[src/rtl/nano_boot_loader_if.sv]
// Bus bundle for nano_boot_loader: word-stream input, CPU memory port and
// shared-memory port.
//   slave  : the boot loader (consumes stream and CPU strobes, drives memory)
//   master : the environment (feeder, CPU, memory)
interface nano_boot_loader_if #(
  parameter int unsigned AW = 8,
  parameter int unsigned DW = 16
);
  logic          s_valid;
  logic [DW-1:0] s_data;
  logic          s_ready;

  logic [AW-1:0] cpu_address;
  logic [DW-1:0] cpu_dataW;
  logic          cpu_ce;
  logic          cpu_we;

  logic [AW-1:0] mem_address;
  logic [DW-1:0] mem_dataW;
  logic          mem_ce;
  logic          mem_we;

  modport slave (
    input  s_valid, s_data, cpu_address, cpu_dataW, cpu_ce, cpu_we,
    output s_ready, mem_address, mem_dataW, mem_ce, mem_we
  );

  modport master (
    output s_valid, s_data, cpu_address, cpu_dataW, cpu_ce, cpu_we,
    input  s_ready, mem_address, mem_dataW, mem_ce, mem_we
  );
endinterface

[src/rtl/nano_boot_loader.sv]
// Boot and run sequencer for the NanoCPU. Holds the CPU in reset, streams an
// image into the shared memory, hands the memory bus to the CPU and runs it
// for a bounded number of cycles.
// Ports:
//   ck, rst          clock (rising edge), async active-high reset
//   start            pulse: begin load+run (accepted in IDLE/HALT)
//   len, run_limit   image length / run cycles (0 = unlimited), sampled on start
//   abort            stop the sequence (LOAD/RUN only)
//   bus              stream, CPU memory port and memory port (slave side)
//   cpu_rst          registered CPU reset
//   busy, done       LOAD|RUN, HALT
//   timeout          HALT reached through run_limit
//   cycles           CPU cycles run in the last or current RUN
module nano_boot_loader #(
  parameter int unsigned AW = 8,
  parameter int unsigned DW = 16,
  parameter int unsigned CW = 16
) (
  input  logic                ck,
  input  logic                rst,
  input  logic                start,
  input  logic [AW:0]         len,
  input  logic [CW-1:0]       run_limit,
  input  logic                abort,
  nano_boot_loader_if.slave   bus,
  output logic                cpu_rst,
  output logic                busy,
  output logic                done,
  output logic                timeout,
  output logic [CW-1:0]       cycles
);

  localparam int unsigned LW = AW + 1;

  typedef enum logic [1:0] {
    ST_IDLE = 2'd0,
    ST_LOAD = 2'd1,
    ST_RUN  = 2'd2,
    ST_HALT = 2'd3
  } state_t;

  state_t        state, state_nxt;
  logic [LW-1:0] len_q;
  logic [CW-1:0] limit_q;
  logic [LW-1:0] wcnt;

  logic start_acc;
  logic word_acc;
  logic last_word;
  logic limit_hit;

  assign start_acc = ((state == ST_IDLE) || (state == ST_HALT)) && start;
  assign word_acc  = (state == ST_LOAD) && bus.s_valid;
  // Compare wcnt+1 against len so len=2^AW needs no wider arithmetic.
  assign last_word = word_acc && ((wcnt + LW'(1)) == len_q);
  assign limit_hit = (state == ST_RUN) && (limit_q != '0) &&
                     (cycles == (limit_q - CW'(1)));

  // State register
  always_ff @(posedge ck or posedge rst) begin
    if (rst) state <= ST_IDLE;
    else     state <= state_nxt;
  end

  // Next-state logic; abort outranks both last-word and limit expiry
  always_comb begin
    state_nxt = state;
    case (state)
      ST_IDLE, ST_HALT: begin
        if (start) state_nxt = (len == '0) ? ST_RUN : ST_LOAD;
      end
      ST_LOAD: begin
        if (abort)          state_nxt = ST_HALT;
        else if (last_word) state_nxt = ST_RUN;
      end
      ST_RUN: begin
        if (abort)          state_nxt = ST_HALT;
        else if (limit_hit) state_nxt = ST_HALT;
      end
      default: state_nxt = ST_IDLE;
    endcase
  end

  // Output decode; the memory port is muxed combinationally so writes
  // land on the edge ending the accepting cycle
  always_comb begin
    bus.s_ready     = 1'b0;
    bus.mem_address = '0;
    bus.mem_dataW   = '0;
    bus.mem_ce      = 1'b0;
    bus.mem_we      = 1'b0;
    busy            = 1'b0;
    done            = 1'b0;
    case (state)
      ST_LOAD: begin
        busy        = 1'b1;
        bus.s_ready = 1'b1;
        if (bus.s_valid) begin
          bus.mem_address = wcnt[AW-1:0];
          bus.mem_dataW   = bus.s_data;
          bus.mem_ce      = 1'b1;
          bus.mem_we      = 1'b1;
        end
      end
      ST_RUN: begin
        busy            = 1'b1;
        bus.mem_address = bus.cpu_address;
        bus.mem_dataW   = bus.cpu_dataW;
        bus.mem_ce      = bus.cpu_ce;
        bus.mem_we      = bus.cpu_we;
      end
      ST_HALT: done = 1'b1;
      default: ;
    endcase
  end

  // CPU reset flop: low exactly while the next state is RUN
  always_ff @(posedge ck or posedge rst) begin
    if (rst) cpu_rst <= 1'b1;
    else     cpu_rst <= (state_nxt != ST_RUN);
  end

  // Sequence datapath: captured parameters, word counter, cycle counter
  always_ff @(posedge ck or posedge rst) begin
    if (rst) begin
      len_q   <= '0;
      limit_q <= '0;
      wcnt    <= '0;
      cycles  <= '0;
      timeout <= 1'b0;
    end else begin
      if (start_acc) begin
        len_q   <= len;
        limit_q <= run_limit;
        wcnt    <= '0;
        cycles  <= '0;
        timeout <= 1'b0;
      end
      if (word_acc) wcnt <= wcnt + LW'(1);
      if (state == ST_RUN) begin
        // Saturate only matters in unlimited mode
        if ((limit_q != '0) || (cycles != '1)) cycles <= cycles + CW'(1);
        if (limit_hit && !abort) timeout <= 1'b1;
      end
    end
  end

endmodule

[src/flat_wrapper.sv]
// flat-port wrapper written by rule: the top's interface ports become plain ports
module nano_boot_loader_flat 
#(
  parameter int unsigned AW = 8,
  parameter int unsigned DW = 16,
  parameter int unsigned CW = 16
)
  (ck, rst, start, len, run_limit, abort, cpu_rst, busy, done, timeout, cycles, bus_s_valid, bus_s_data, bus_cpu_address, bus_cpu_dataW, bus_cpu_ce, bus_cpu_we, bus_s_ready, bus_mem_address, bus_mem_dataW, bus_mem_ce, bus_mem_we);
  nano_boot_loader_if #(.AW(AW), .DW(DW)) bus_i ();
  input  logic ck;
  input  logic rst;
  input  logic start;
  input  logic [AW:0] len;
  input  logic [CW-1:0] run_limit;
  input  logic abort;
  output logic cpu_rst;
  output logic busy;
  output logic done;
  output logic timeout;
  output logic [CW-1:0] cycles;
  input wire logic [$bits(bus_i.s_valid)-1:0] bus_s_valid;
  input wire logic [$bits(bus_i.s_data)-1:0] bus_s_data;
  input wire logic [$bits(bus_i.cpu_address)-1:0] bus_cpu_address;
  input wire logic [$bits(bus_i.cpu_dataW)-1:0] bus_cpu_dataW;
  input wire logic [$bits(bus_i.cpu_ce)-1:0] bus_cpu_ce;
  input wire logic [$bits(bus_i.cpu_we)-1:0] bus_cpu_we;
  output wire logic [$bits(bus_i.s_ready)-1:0] bus_s_ready;
  output wire logic [$bits(bus_i.mem_address)-1:0] bus_mem_address;
  output wire logic [$bits(bus_i.mem_dataW)-1:0] bus_mem_dataW;
  output wire logic [$bits(bus_i.mem_ce)-1:0] bus_mem_ce;
  output wire logic [$bits(bus_i.mem_we)-1:0] bus_mem_we;
  assign bus_i.s_valid = bus_s_valid;
  assign bus_i.s_data = bus_s_data;
  assign bus_i.cpu_address = bus_cpu_address;
  assign bus_i.cpu_dataW = bus_cpu_dataW;
  assign bus_i.cpu_ce = bus_cpu_ce;
  assign bus_i.cpu_we = bus_cpu_we;
  assign bus_s_ready = bus_i.s_ready;
  assign bus_mem_address = bus_i.mem_address;
  assign bus_mem_dataW = bus_i.mem_dataW;
  assign bus_mem_ce = bus_i.mem_ce;
  assign bus_mem_we = bus_i.mem_we;
  nano_boot_loader #(.AW(AW), .DW(DW), .CW(CW)) u_core (.ck(ck), .rst(rst), .start(start), .len(len), .run_limit(run_limit), .abort(abort), .bus(bus_i), .cpu_rst(cpu_rst), .busy(busy), .done(done), .timeout(timeout), .cycles(cycles));
endmodule
[config.mk]
export PLATFORM = ihp-sg13g2
export DESIGN_NAME = nano_boot_loader_flat
export DESIGN_NICKNAME = d
export VERILOG_FILES = /design/src/rtl/nano_boot_loader_if.sv /design/src/rtl/nano_boot_loader.sv /design/src/flat_wrapper.sv
export SDC_FILE = /design/constraint.sdc
export NUM_CORES = 1
export LEC_CHECK = 0
export ABC_AREA = 1
export CORE_ASPECT_RATIO = 0.75
export CORE_UTILIZATION = 50
export DETAILED_ROUTE_END_ITERATION = 12
export DONT_BUFFER_PORTS = 1
export GPL_TIMING_DRIVEN = 1
export PLACE_DENSITY = 0.69
export SETUP_SLACK_MARGIN = 0.3
export SYNTH_ARGS = -nofsm -noshare
export SYNTH_HDL_FRONTEND = slang
export SYNTH_SLANG_ARGS = --single-unit
[constraint.sdc]
create_clock -name ck -period 1.6 [get_ports ck]
set_clock_uncertainty 0.1 [all_clocks]
set_input_delay 0.08 -clock ck [delete_from_list [all_inputs] [get_ports ck]]
set_output_delay 0.08 -clock ck [all_outputs]
set_load 0.01 [all_outputs]
# ---- Word level (Yosys, flattened, before mapping)
# Cells that the tools add are included.
dict set report totals {
  reg_bits 54
  latch_bits 0
  mem_bits_rw 0
  mem_bits_ro 0
  inputBits 72
  out_inout_bits 47
  wordCells 57
  memories 0
}
dict set report classes {
  add_sub_neg 3
  n_mul 0
  n_div 0
  n_lt_le_gt_ge 0
  n_eq_ne 7
  shift 0
  muxes 25
  bitwise 0
  reduce_logical 15
}
# operator n
set ops {}
lappend ops {{16-bit two-way mux} 4}
lappend ops {{16-bit case mux with 2 select lines} 1}
lappend ops {{9-bit two-way mux} 2}
lappend ops {{16-bit by 1-bit adder with 16-bit output, second input constant} 1}
lappend ops {{16-bit equality test} 1}
lappend ops {{16-bit inequality test, second input constant} 1}
lappend ops {{8-bit case mux with 2 select lines} 1}
lappend ops {{16-bit nonzero test} 1}
lappend ops {{16-bit by 1-bit subtractor with 16-bit output, second input constant} 1}
lappend ops {{2-bit two-way mux} 6}
lappend ops {{9-bit by 1-bit adder with 9-bit output, second input constant} 1}
lappend ops {{9-bit equality test} 1}
lappend ops {{9-bit zero test} 1}
lappend ops {{8-bit two-way mux} 1}
lappend ops {{1-bit two-way mux} 7}
lappend ops {{1-bit logical AND} 6}
lappend ops {{2-bit case mux with 3 select lines} 1}
lappend ops {{2-bit equality test, second input constant} 2}
lappend ops {{1-bit case mux with 2 select lines} 2}
lappend ops {{2-bit OR reduction} 2}
lappend ops {{2-bit by 1-bit equality test with 1-bit output, second input constant} 1}
lappend ops {{2-bit zero test} 1}
lappend ops {{1-bit logical OR} 2}
lappend ops {{2-bit inequality test, second input constant} 1}
lappend ops {{2 further kinds} 2}

# ---- Longest topological paths before layout
# Gate-level depths: netlist of the first run.
dict set report logic_depth {
  word_depth 7
  ltp_mapped 19
  mapped_depth_nobuf 18
}

# ---- Worst setup path after synthesis of the first run
# Ideal clock, no wire load.
dict set report synth_path {
  path_type {register to register}
  from {register u_core.cycles[0]}
  to {register u_core.cycles[10]}
  arrival_ns 1.534
  t_required_ns 1.372
  slack_ns -0.162
  path_stages_with_launch 19
  path_buffers 2
  synth_period_minus_slack_ns 1.762
  cell_sequence {dfrbpq_1 > buf_8 > nand2_2 > nor2_2 > nand2_1 > nor2_2 > nand2_2 > nor2_2 > nand2_1 > nor2_2 > nand2_2 > nor2b_2 > nand2_1 > nor2_2 > nand2_2 > inv_2 > a21oi_2 > buf_8 > a22oi_1}
}
dict set report synth_between {
  elab_chain_len 4
  word_cells_on_any_way 5
  cone_classes {add/sub (1); eq/ne (1); mux (2); reduce/logical (1)}
}
# element line_no
set synth_lines {}
lappend synth_lines {{start, declared} nano_boot_loader.sv:30} ;# output logic [CW-1:0] cycles
lappend synth_lines {{start signal, assigned} nano_boot_loader.sv:142} ;# if ((limit_q != '0) || (cycles != '1)) cycles <= cycles + CW'(1);
lappend synth_lines {{parallel branches: the longest is 2 deep, another holds 16-bit by 1-bit adder with 16-bit output} --}
lappend synth_lines {{16-bit two-way mux *} nano_boot_loader.sv:142}
lappend synth_lines {{16-bit two-way mux *} nano_boot_loader.sv:140} ;# if (state == ST_RUN) begin
# Every way passes the cells marked *.
# A chain may end at the register's enable or synchronous reset.

# ---- Final worst setup path of the first run
dict set report layout_path {
  from {register u_core.limit_q[0]}
  to {register u_core.cpu_rst}
}
dict set report layout_between {
  elab_chain_len 7
  word_cells_on_any_way 9
  cone_classes {add/sub (1); eq/ne (2); mux (3); reduce/logical (3)}
}
# element line_no
set layout_lines {}
lappend layout_lines {{start, declared} nano_boot_loader.sv:44} ;# logic [CW-1:0] limit_q;
lappend layout_lines {{start signal, assigned} nano_boot_loader.sv:134} ;# limit_q <= run_limit;
lappend layout_lines {{16-bit by 1-bit subtractor with 16-bit output / 16-bit nonzero test (equally long branches)} {nano_boot_loader.sv:57, nano_boot_loader.sv:56}}
lappend layout_lines {{16-bit equality test / 1-bit logical AND (equally long branches)} {nano_boot_loader.sv:57, nano_boot_loader.sv:56}}
lappend layout_lines {{1-bit logical AND *} nano_boot_loader.sv:56} ;# assign limit_hit = (state == ST_RUN) && (limit_q != '0) &&
lappend layout_lines {{2-bit two-way mux *} nano_boot_loader.sv:78} ;# else if (limit_hit) state_nxt = ST_HALT;
lappend layout_lines {{2-bit two-way mux *} nano_boot_loader.sv:77} ;# if (abort) state_nxt = ST_HALT;
lappend layout_lines {{2-bit case mux with 3 select lines *} nano_boot_loader.sv:68} ;# case (state)
lappend layout_lines {{named net u_core.state_nxt[0]} nano_boot_loader.sv:42} ;# state_t state, state_nxt;
lappend layout_lines {{2-bit inequality test *} nano_boot_loader.sv:120} ;# else cpu_rst <= (state_nxt != ST_RUN);
lappend layout_lines {{end signal, assigned} nano_boot_loader.sv:120}
lappend layout_lines {{end, declared} nano_boot_loader.sv:26} ;# output logic cpu_rst,
# The timed path passes the listed nets; every way through them passes the cells marked *.

==> flow_metrics.py, run 1 <==
metrics = {
    "synthesis": {
        "syn_area_sq_mm": 0.00635,
        "synth-seq-area-share": 0.416,
        "synthFlopType": "dfrbpq_1",
        "syn_nets": 522,
        "ys.warnings.count": 1,
        "syn_inst": 450,
        "ys_types": 25,
        "syn_avg_cell_area_sq_um": 14.1,
        "ys_seq_elements": 54,
    },
    "pwr": {
        "swShare": 0.321,
        "power.leakage_nw": 302,
        "p_clk_frac": 0.091,
        "p_total_mw": 6.10,
        "p_per_area_mw_per_mm2": 729,
        "vdd_ir_drop_max_v": 0.0110,
        "p_int_mw": 4.14,
        "comb_power_share": 0.439,
        "power.share.sequential": 0.470,
        "p_sw_mw": 1.96,
    },
    "detailed_routing": {
        "drt_iter0_drc": 251,
        "ant_nets": 0,
        "vias": 3519,
        "wl_per_cell_um": 24.5,
        "postRouteWirelength_mm": 15.4,
        "vias_per_cell": 5.60,
        "firstDrtPassIters": 4,
        "drc": 0,
    },
    "layout": {
        "area_delta_synth_final_pct": 31.8,
        "diodes": 0,
        "final_common_cell": "buf_1",
        "fin_nets": 695,
        "post-route-util": 0.684,
        "drive_above_1_share": 0.148,
        "final_cell_area_sq_mm": 0.00837,
        "mostFrequentLayoutCells": "buf_1, nand2_1, inv_1",
    },
    "outcome": {
        "failed_checks": "negative setup slack",
        "status": "complete, but fails checks",
    },
    "global_routing": {
        "metal2_usage": 0.223,
        "grtUsagemetal4": 0.00227,
        "track_usage": 0.0934,
        "grt_max_degree": 9,
        "grt_pass1_wl_mm": 23.0,
        "gr-total-overflow": 0,
        "busiest_layer": "Metal2",
        "antenna_found_initial": 0,
        "grt_pass1_vias": 3558,
        "metal3_usage": 0.155,
    },
    "place": {
        "place_hpwl_mm": 11.2,
        "place_ws_ns": -0.181,
        "place_area_sq_mm": 0.00671,
        "port_buffers": 0,
        "gp_congestion": 0.497,
    },
    "sta": {
        "period_share": 1.15,
        "setup_viol": 19,
        "max_slew_margin": 0.872,
        "timing.final.ws_setup_ns": -0.245,
        "rsz0062_at_grt": "yes",
        "fin_crit_ns": 1.85,
        "maxSlewViolCount": 0,
        "drv_fanout": 0,
        "finalHoldViolations": 0,
        "holdWs_ns": 0.0482,
        "max_freq_mhz": 542,
        "tightest_slew_ns": 0.320,
    },
    "min_path": {
        "hold_depth": 5,
        "hold_class": "in -> reg",
    },
    "clock_network": {
        "cts_tree": "done",
        "numCtsBuffers": 9,
        "htreeDepth": 3,
        "clock-root-buffer": "buf_4",
        "clock-sinks": 54,
        "clk_latency_ns": 0.24,
        "clockBufferDepth": 2,
        "clk_pin_slew_ns": 0.05,
    },
    "floorplan": {
        "die_x_um": 165,
        "die_y_um": 133,
        "dieArea_sq_mm": 0.0219,
        "initial_core_util": 0.519,
        "num_rows": 25,
        "taps": 0,
        "io_pins": 119,
        "core_region_area_sq_mm": 0.0122,
    },
    "worst_setup_path": {
        "cp-end-kind": "register",
        "worstRegToRegCells": 16,
        "crit_type": "reg -> reg",
        "cp_max_fo": 4,
        "worstPathRequired_ns": 1.62,
        "cp-start-kind": "register",
        "worst_ep_arrival_time_ns": 1.86,
    },
    "run": {
        "maxCapViolCount": 0,
    },
}
==> worst max-delay path, cell delays in order, from the launching register on <==
cell and delay (ns):
dfrbpq_2 0.19, nor2_2 0.08, nand3_1 0.12, nor2_2 0.09, nand3_1 0.17, nor2_2 0.14
nand4_1 0.18, nand2_1 0.10, buf_1 0.08, nand3_1 0.08, nand2_2 0.06, nor2_2 0.04
nand3_1 0.06, nand2_2 0.06, nand2_2 0.04, nand2_2 0.07, nor2b_2 0.06
==> worst paths after layout <==
kind,to,slack [ns],startpoint
max in group asynchronous,u_core.cycles[11],0.52,rst
min in group asynchronous,u_core.len_q[6],0.36,rst
max reg2reg,u_core.cpu_rst,-0.25,u_core.limit_q[0]
min,u_core.cpu_rst,0.05,len[0]
max,u_core.cpu_rst,-0.25,u_core.limit_q[0]
min reg2reg,u_core.wcnt[7],0.20,u_core.wcnt[7]
==> per-stage QoR <==
step           setup TNS (ns)  instances
2_1_floorplan          -0.648        450
3_3_place_gp           -0.297        513
3_5_place_dp           -0.527        513
4_1_cts                 -1.01        621
5_1_grt                 -4.27        628
6_report                -1.88        628
==> routing by layer <==
| metal | routed length, um | up-vias |
|---|---|---|
| Metal5 | 0 | - |
| Metal4 | 585 | 0 |
| Metal3 | 6670 | 102 |
| Metal2 | 8130 | 1581 |
| Metal1 | - | 1836 |
==> layout make-up <==
type / instances / area, sq um
Sequential cell: 54 / 2660
Inverter: 59 / 332
Multi-Input combinational cell: 319 / 3160
Timing Repair Buffer: 180 / 2040
Clock buffer: 14 / 167
Clock inverter: 2 / 10.9
Fill cell: 598 / 3880
==> flip-flops by register name, summed over array words and instances, names as in the netlist <==
| register | flops |
|---|---|
| u_core.cpu_rst | 1 |
| u_core.cycles | 16 |
| u_core.len_q | 9 |
| u_core.limit_q | 16 |
| u_core.state | 2 |
| u_core.timeout | 1 |
| u_core.wcnt | 9 |
==> power by group through the flow <==
stage	logic, mW	registers (mW)	clock network, mW
6_report	2.68	2.87	0.554
5_1_grt	2.92	2.93	0.613
4_1_cts	2.40	2.87	0.566
3_5_place_dp	2.09	2.90	0
3_3_place_gp	2.03	2.88	0
2_1_floorplan	1.65	2.86	0
==> logic make-up after synthesis <==
group,count (synthesis),synth area share
muxes,13,0.0371
xor gates and xnor gates,37,0.0846
DFF,54,0.416
buffers and inverters,77,0.0946
and+or+nand+nor,193,0.252
AOI/OAI and AO/OA,76,0.115
==> Yosys cell counts (3+ instances only) <==
master	instances	share of area
nor2b_2	3	0.0060
dfrbpq_1	54	0.42
nor2_1	29	0.033
nand3_1	21	0.030
a22oi_1	15	0.026
buf_8	9	0.033
nand2_1	97	0.11
nor2_2	10	0.017
nor3_1	4	0.0057
buf_1	9	0.010
mux2_1	13	0.037
o21ai_1	39	0.056
nand2b_1	6	0.0086
xnor2_1	26	0.059
xor2_1	11	0.025
inv_1	58	0.050
a21oi_1	18	0.026
nand4_1	8	0.014
a21o_1	3	0.0060
nand2_2	12	0.021
==> what timing repair did <==
item,4_1_cts,5_1_grt
hold buffers,28,0
setup endpoints to repair,55,70
setup buffers,64,7
gates resized for setup,37,38
pin swaps,21,26
endpoints found under the hold margin,31,0
Note: power is estimated with default switching activity, not from simulation.
==> inputs of run 2 (changes only) <==
Settings changed: SETUP_SLACK_MARGIN 0.3 to default.
==> flow_metrics.py, run 2 (synthesis results as in run 1) <==
metrics = {
    "sta": {
        "rsz0062_at_grt": "yes",
        "maxSlewViolCount": 0,
        "timing.final.ws_setup_ns": -0.0977,
        "drv_fanout": 0,
        "tightest_slew_ns": 0.306,
        "fin_crit_ns": 1.70,
        "max_slew_margin": 0.878,
        "max_freq_mhz": 589,
        "tns_ns": -1.10,
        "setup_viol": 19,
        "period_share": 1.06,
        "finalHoldViolations": 0,
    },
    "clock_network": {
        "clock-sinks": 54,
        "clockBufferDepth": 2,
        "numCtsBuffers": 9,
        "htreeDepth": 3,
        "clk_latency_ns": 0.24,
        "clk_pin_slew_ns": 0.05,
        "cts_tree": "done",
        "clock-root-buffer": "buf_4",
    },
    "worst_setup_path": {
        "cp-start-kind": "register",
        "worst_ep_arrival_time_ns": 1.71,
        "cp_max_fo": 8,
        "worstPathRequired_ns": 1.61,
        "crit_type": "reg -> reg",
        "cp-end-kind": "register",
    },
    "pwr": {
        "power.leakage_nw": 332,
        "vdd_ir_drop_max_v": 0.0125,
        "p_int_mw": 3.74,
        "swShare": 0.331,
        "p_total_mw": 5.59,
        "p_per_area_mw_per_mm2": 737,
        "p_sw_mw": 1.85,
        "power.share.sequential": 0.511,
        "comb_power_share": 0.391,
        "p_clk_frac": 0.098,
    },
    "floorplan": {
        "initial_core_util": 0.519,
        "die_y_um": 133,
        "dieArea_sq_mm": 0.0219,
        "io_pins": 119,
        "taps": 0,
        "die_x_um": 165,
        "num_rows": 25,
        "core_region_area_sq_mm": 0.0122,
    },
    "place": {
        "place_ws_ns": -0.170,
        "gp_congestion": 0.540,
        "place_hpwl_mm": 11.1,
        "port_buffers": 0,
    },
    "detailed_routing": {
        "wl_per_cell_um": 24.6,
        "drc": 0,
        "drt_iter0_drc": 199,
        "vias_per_cell": 5.62,
        "ant_nets": 0,
        "wl_metal3_mm": 6.02,
        "firstDrtPassIters": 4,
        "wl_metal2_mm": 7.92,
        "postRouteWirelength_mm": 14.2,
        "wl_metal4_um": 247,
        "vias": 3246,
    },
    "outcome": {
        "status": "complete, but fails checks",
        "failed_checks": "negative setup slack",
    },
    "min_path": {
        "hold_class": "in -> async",
    },
    "global_routing": {
        "grt_pass1_vias": 3229,
        "track_usage": 0.0858,
        "antenna_found_initial": 0,
        "gr-total-overflow": 0,
        "grt_max_degree": 9,
        "grt_pass1_wl_mm": 21.0,
    },
    "layout": {
        "final_common_cell": "nand2_1",
        "diodes": 0,
        "area_delta_synth_final_pct": 19.5,
        "top_regs": "u_core.cycles (16), u_core.limit_q (16)",
        "fin_nets": 645,
        "drive_above_1_share": 0.116,
        "mostFrequentLayoutCells": "nand2_1, buf_1, inv_1",
    },
    "run": {
        "maxCapViolCount": 0,
    },
}
run 2: cell count changes in the layout (fill, tap and decap cells not counted), moves of 3 or more:
cell and delta:
buf_16 -9, buf_2 -4, buf_1 -32, buf_4 -4, dfrbpq_1 +4, dfrbpq_2 -4
inv_1 +3
run 2: what timing repair did:
| action | CTS | global route |
|---|---|---|
| setup buffers | 13 | 11 |
| endpoints found under the hold margin | 29 | 1 |
| resized for setup | 4 | 16 |
| pin swaps | 0 | 22 |
| setup endpoints to repair | 18 | 35 |
| hold buffers | 27 | 2 |
run 2: final cells by class:
type,count,area (sq um)
Clock buffer,14,167
Clock inverter,2,10.9
Fill cell,653,4660
Inverter,59,323
Multi-Input combinational cell,319,3160
Sequential cell,54,2650
Timing Repair Buffer,130,1280
run 2: per-layer routing:
layer	GRT usage	part of all wire	vias up
Metal2	0.215	0.56	1439
Metal3	0.136	0.42	67
Metal1	-	-	1738
Metal4	0.000620	0.017	2
Metal5	0	0.00077	-
run 2: power groups by stage:
stage	Combinational, mW	Sequential, mW	Clock (mW)
finish	2.19	2.86	0.548
global route	2.43	2.90	0.612
CTS	2.16	2.86	0.560
detailed placement	2.10	2.89	0
global placement	2.03	2.88	0
floorplan	1.65	2.86	0
run 2: final timing paths:
kind	from	end	slack (ns)	cells past startpoint
worst max-delay path	u_core.cycles[0]	u_core.cycles[8]	-0.1	17
worst min-delay path	rst	u_core.limit_q[0]	0.01	1
worst max register to register	u_core.cycles[0]	u_core.cycles[8]	-0.1	17
worst min register to register	u_core.wcnt[4]	u_core.wcnt[4]	0.20	2
max in group asynchronous	rst	u_core.limit_q[10]	0.97	3
min in group ck	bus_s_valid	u_core.wcnt[4]	0.01	3
run 2: per-stage QoR:
stage | cells | hold slack [ns] | utilization | cell area (sq um)
4_1_cts | 566 | 0.000613 | 0.607 | 7430
6_report | 578 | 0.0113 | 0.620 | 7590
2_1_floorplan | 450 | 0.0617 | - | 6370
5_1_grt | 578 | 0.0116 | 0.620 | 7590
3_3_place_gp | 510 | 0.0694 | 0.547 | 6700
3_5_place_dp | 510 | 0.0646 | 0.547 | 6700
run 2: worst max-delay path: stages (launching register included):
cell and delay (ns):
dfrbpq_2 0.20, nand2_2 0.07, nor2_2 0.08, nand2_2 0.06, nor2_2 0.08, nand2_2 0.07
nor2_2 0.08, nand2_2 0.06, nor2_2 0.09, nand2_2 0.07, nor2b_2 0.07, nand2_2 0.06
nor2_2 0.08, nand2_2 0.07, inv_2 0.04, a21oi_2 0.09, buf_8 0.11, a22oi_1 0.10
==> inputs of run 3 (changes only) <==
Settings changed: ABC_AREA 1 to default, CTS_CLUSTER_SIZE from default to 7.
==> flow_metrics.py, run 3 <==
metrics = {
    "global_routing": {
        "grt_pass1_vias": 3101,
        "grt_pass1_wl_mm": 21.3,
        "grt_max_degree": 9,
        "track_usage": 0.0866,
        "gr-total-overflow": 0,
        "antenna_found_initial": 0,
    },
    "floorplan": {
        "num_rows": 25,
        "core_region_area_sq_mm": 0.0122,
        "initial_core_util": 0.518,
        "die_x_um": 165,
        "die_y_um": 132,
        "taps": 0,
        "dieArea_sq_mm": 0.0218,
        "io_pins": 119,
    },
    "sta": {
        "max_freq_mhz": 652,
        "maxSlewViolCount": 0,
        "period_share": 0.958,
        "drv_fanout": 0,
        "setup_viol": 0,
        "timing.final.ws_setup_ns": 0.0671,
        "tightest_slew_ns": 0.276,
        "fin_crit_ns": 1.53,
        "max_slew_margin": 0.890,
        "tns_ns": 0,
        "finalHoldViolations": 0,
    },
    "synthesis": {
        "syn_avg_cell_area_sq_um": 15.9,
        "yosys.area.top_type": "dfrbpq_1",
        "ys_top_cells_by_area": "dfrbpq_1, mux2_1, a22oi_1",
        "syn_nets": 469,
        "syn_inst": 397,
        "syn_area_sq_mm": 0.00632,
        "ys_seq_elements": 54,
        "ys.warnings.count": 1,
        "synth_top_area_frac": 0.419,
        "synth_comb_area_leader": "simple AND/OR/NAND/NOR gates",
        "synthFlopType": "dfrbpq_1",
        "yosys-top-cells-count": "dfrbpq_1, inv_1, a22oi_1, mux2_1, nor2_1",
        "muxShareOfSynthArea": 0.0896,
        "synthXorXnorAreaFrac": 0.0574,
        "synth-simple-area-share": 0.222,
        "yosysMostFrequentCell": "dfrbpq_1",
        "synth_compound_area_frac": 0.130,
        "ys_types": 36,
        "synth-seq-area-share": 0.419,
    },
    "layout": {
        "fillers": 673,
        "fin_nets": 541,
        "diodes": 0,
        "top_regs": "u_core.cycles (16), u_core.limit_q (16)",
        "mostFrequentLayoutCells": "buf_1, dfrbpq_1, inv_1",
        "drive_above_1_share": 0.0917,
        "final_common_cell": "buf_1",
        "area_delta_synth_final_pct": 12.7,
        "final_cell_area_sq_mm": 0.00712,
        "final_cells": 469,
    },
    "pwr": {
        "p_per_area_mw_per_mm2": 462,
        "vdd_ir_drop_max_v": 0.00329,
        "power.leakage_nw": 353,
    },
    "place": {
        "place_hpwl_mm": 11.1,
        "place_area_sq_mm": 0.00639,
        "gp_congestion": 0.519,
        "port_buffers": 0,
        "dp.cells": 423,
        "place_ws_ns": -0.00562,
    },
    "clock_network": {
        "numCtsBuffers": 9,
        "clock-root-buffer": "buf_4",
        "clock-sinks": 54,
        "clockBufferDepth": 2,
        "htreeDepth": 3,
        "clk_pin_slew_ns": 0.05,
        "clk_latency_ns": 0.24,
        "cts_tree": "done",
    },
    "worst_setup_path": {
        "crit_type": "reg -> reg",
        "worstReg2RegStart": "u_core.limit_q[2]",
        "path_cells": "nor4_2 > buf_1 > and4_1 > nand2_1 > mux2_1 > nand4_1 > buf_2 > nor3_2 > a21o_1",
        "worstPathRequired_ns": 1.63,
        "worstRegToRegCells": 9,
        "worst_ep_arrival_time_ns": 1.56,
        "cp-start-kind": "register",
        "crit_slowest_cell": "dfrbpq_2",
        "r2r_setup_slack_ns": 0.07,
        "cp_slowest_stage_delay_ns": 0.21,
        "rr_endpoint": "u_core.state[0]",
        "cp-end-kind": "register",
        "cp_max_fo": 5,
    },
    "min_path": {
        "hold_path_end": "u_core.wcnt[6]",
        "hold_depth": 4,
        "hold_class": "in -> reg",
        "hp-start": "bus_s_valid",
    },
    "detailed_routing": {
        "firstDrtPassIters": 4,
        "postRouteWirelength_mm": 14.0,
        "wl_per_cell_um": 29.8,
        "vias": 3070,
        "ant_nets": 0,
        "drc": 0,
        "drt_iter0_drc": 251,
        "vias_per_cell": 6.55,
    },
    "run": {
        "maxCapViolCount": 0,
    },
    "outcome": {
        "status": "finished clean",
    },
}
==> run 3: changes by cell type after synthesis, sizes merged, moves of 12 or more <==
cell	previous run	this run
nand2	109	20
inv	59	34
mux2	13	31
o21ai	39	24
a22oi	15	29
nor2	39	27
==> run 3: timing repair <==
item	4_1_cts	5_1_grt
hold buffers	28	0
pin swaps	0	5
setup buffers	0	7
resized for setup	2	13
endpoints found under the setup margin	10	24
hold endpoints to repair	30	0
==> run 3: cells by family (layout without fill, tap and decap cells) <==
kind of cell | count (synthesis) | after routing
and+or+nand+nor | 144 | 144
xor gates and xnor gates | 25 | 25
muxes | 31 | 31
buffers and inverters | 63 | 135
DFF | 54 | 54
AOI/OAI and AO/OA | 80 | 80
==> run 3: worst max-delay path by stage <==
stage,start,endpoint,depth (start not counted)
after floorplan,u_core.limit_q[0],u_core.state[0],8
after global placement,u_core.limit_q[6],u_core.state[0],7
after detailed placement,u_core.limit_q[6],u_core.state[0],7
after CTS,u_core.limit_q[0],u_core.state[0],8
after global routing,u_core.limit_q[2],u_core.cpu_rst,8
final,u_core.limit_q[2],u_core.state[0],9
==> run 3: per-stage QoR <==
step           power (mW)  hold slack (ns)  utilization
3_5_place_dp         2.74           0.0977        0.524
2_1_floorplan        2.63           0.0756            -
5_1_grt              3.42           0.0141        0.583
3_3_place_gp         2.71            0.101        0.524
6_report             3.29           0.0326        0.583
4_1_cts              3.27           0.0228        0.574
==> run 3: layer usage <==
metal	up-vias	routed length, um	track usage
Metal1	1570	-	-
Metal2	1419	7490	0.213
Metal3	76	6080	0.140
Metal4	5	359	0.000413
Metal5	-	26	0
==> run 3: report_power, final <==
part,internal [mW],total (mW),switching (mW)
clock,0.212,0.504,0.292
sequential,2.03,2.13,0.104
combinational,0.339,0.652,0.313
==> run 3: critical path: cells and delay by family (launching register included) <==
family	cells	cell delay [ns]
compound gates	1	0.10
buf+inv	2	0.22
flops	1	0.21
mux	1	0.14
simple gates	5	0.65
==> run 3: area by class of cell <==
class	count	area (sq um)	area share
repair buffers	90	925	0.130
clock buffers	9	131	0.0183
flip-flops and latches	54	2650	0.372
clock inverters	2	10.9	0.00153
inverters	34	185	0.0260
multi-input cells	280	3220	0.452
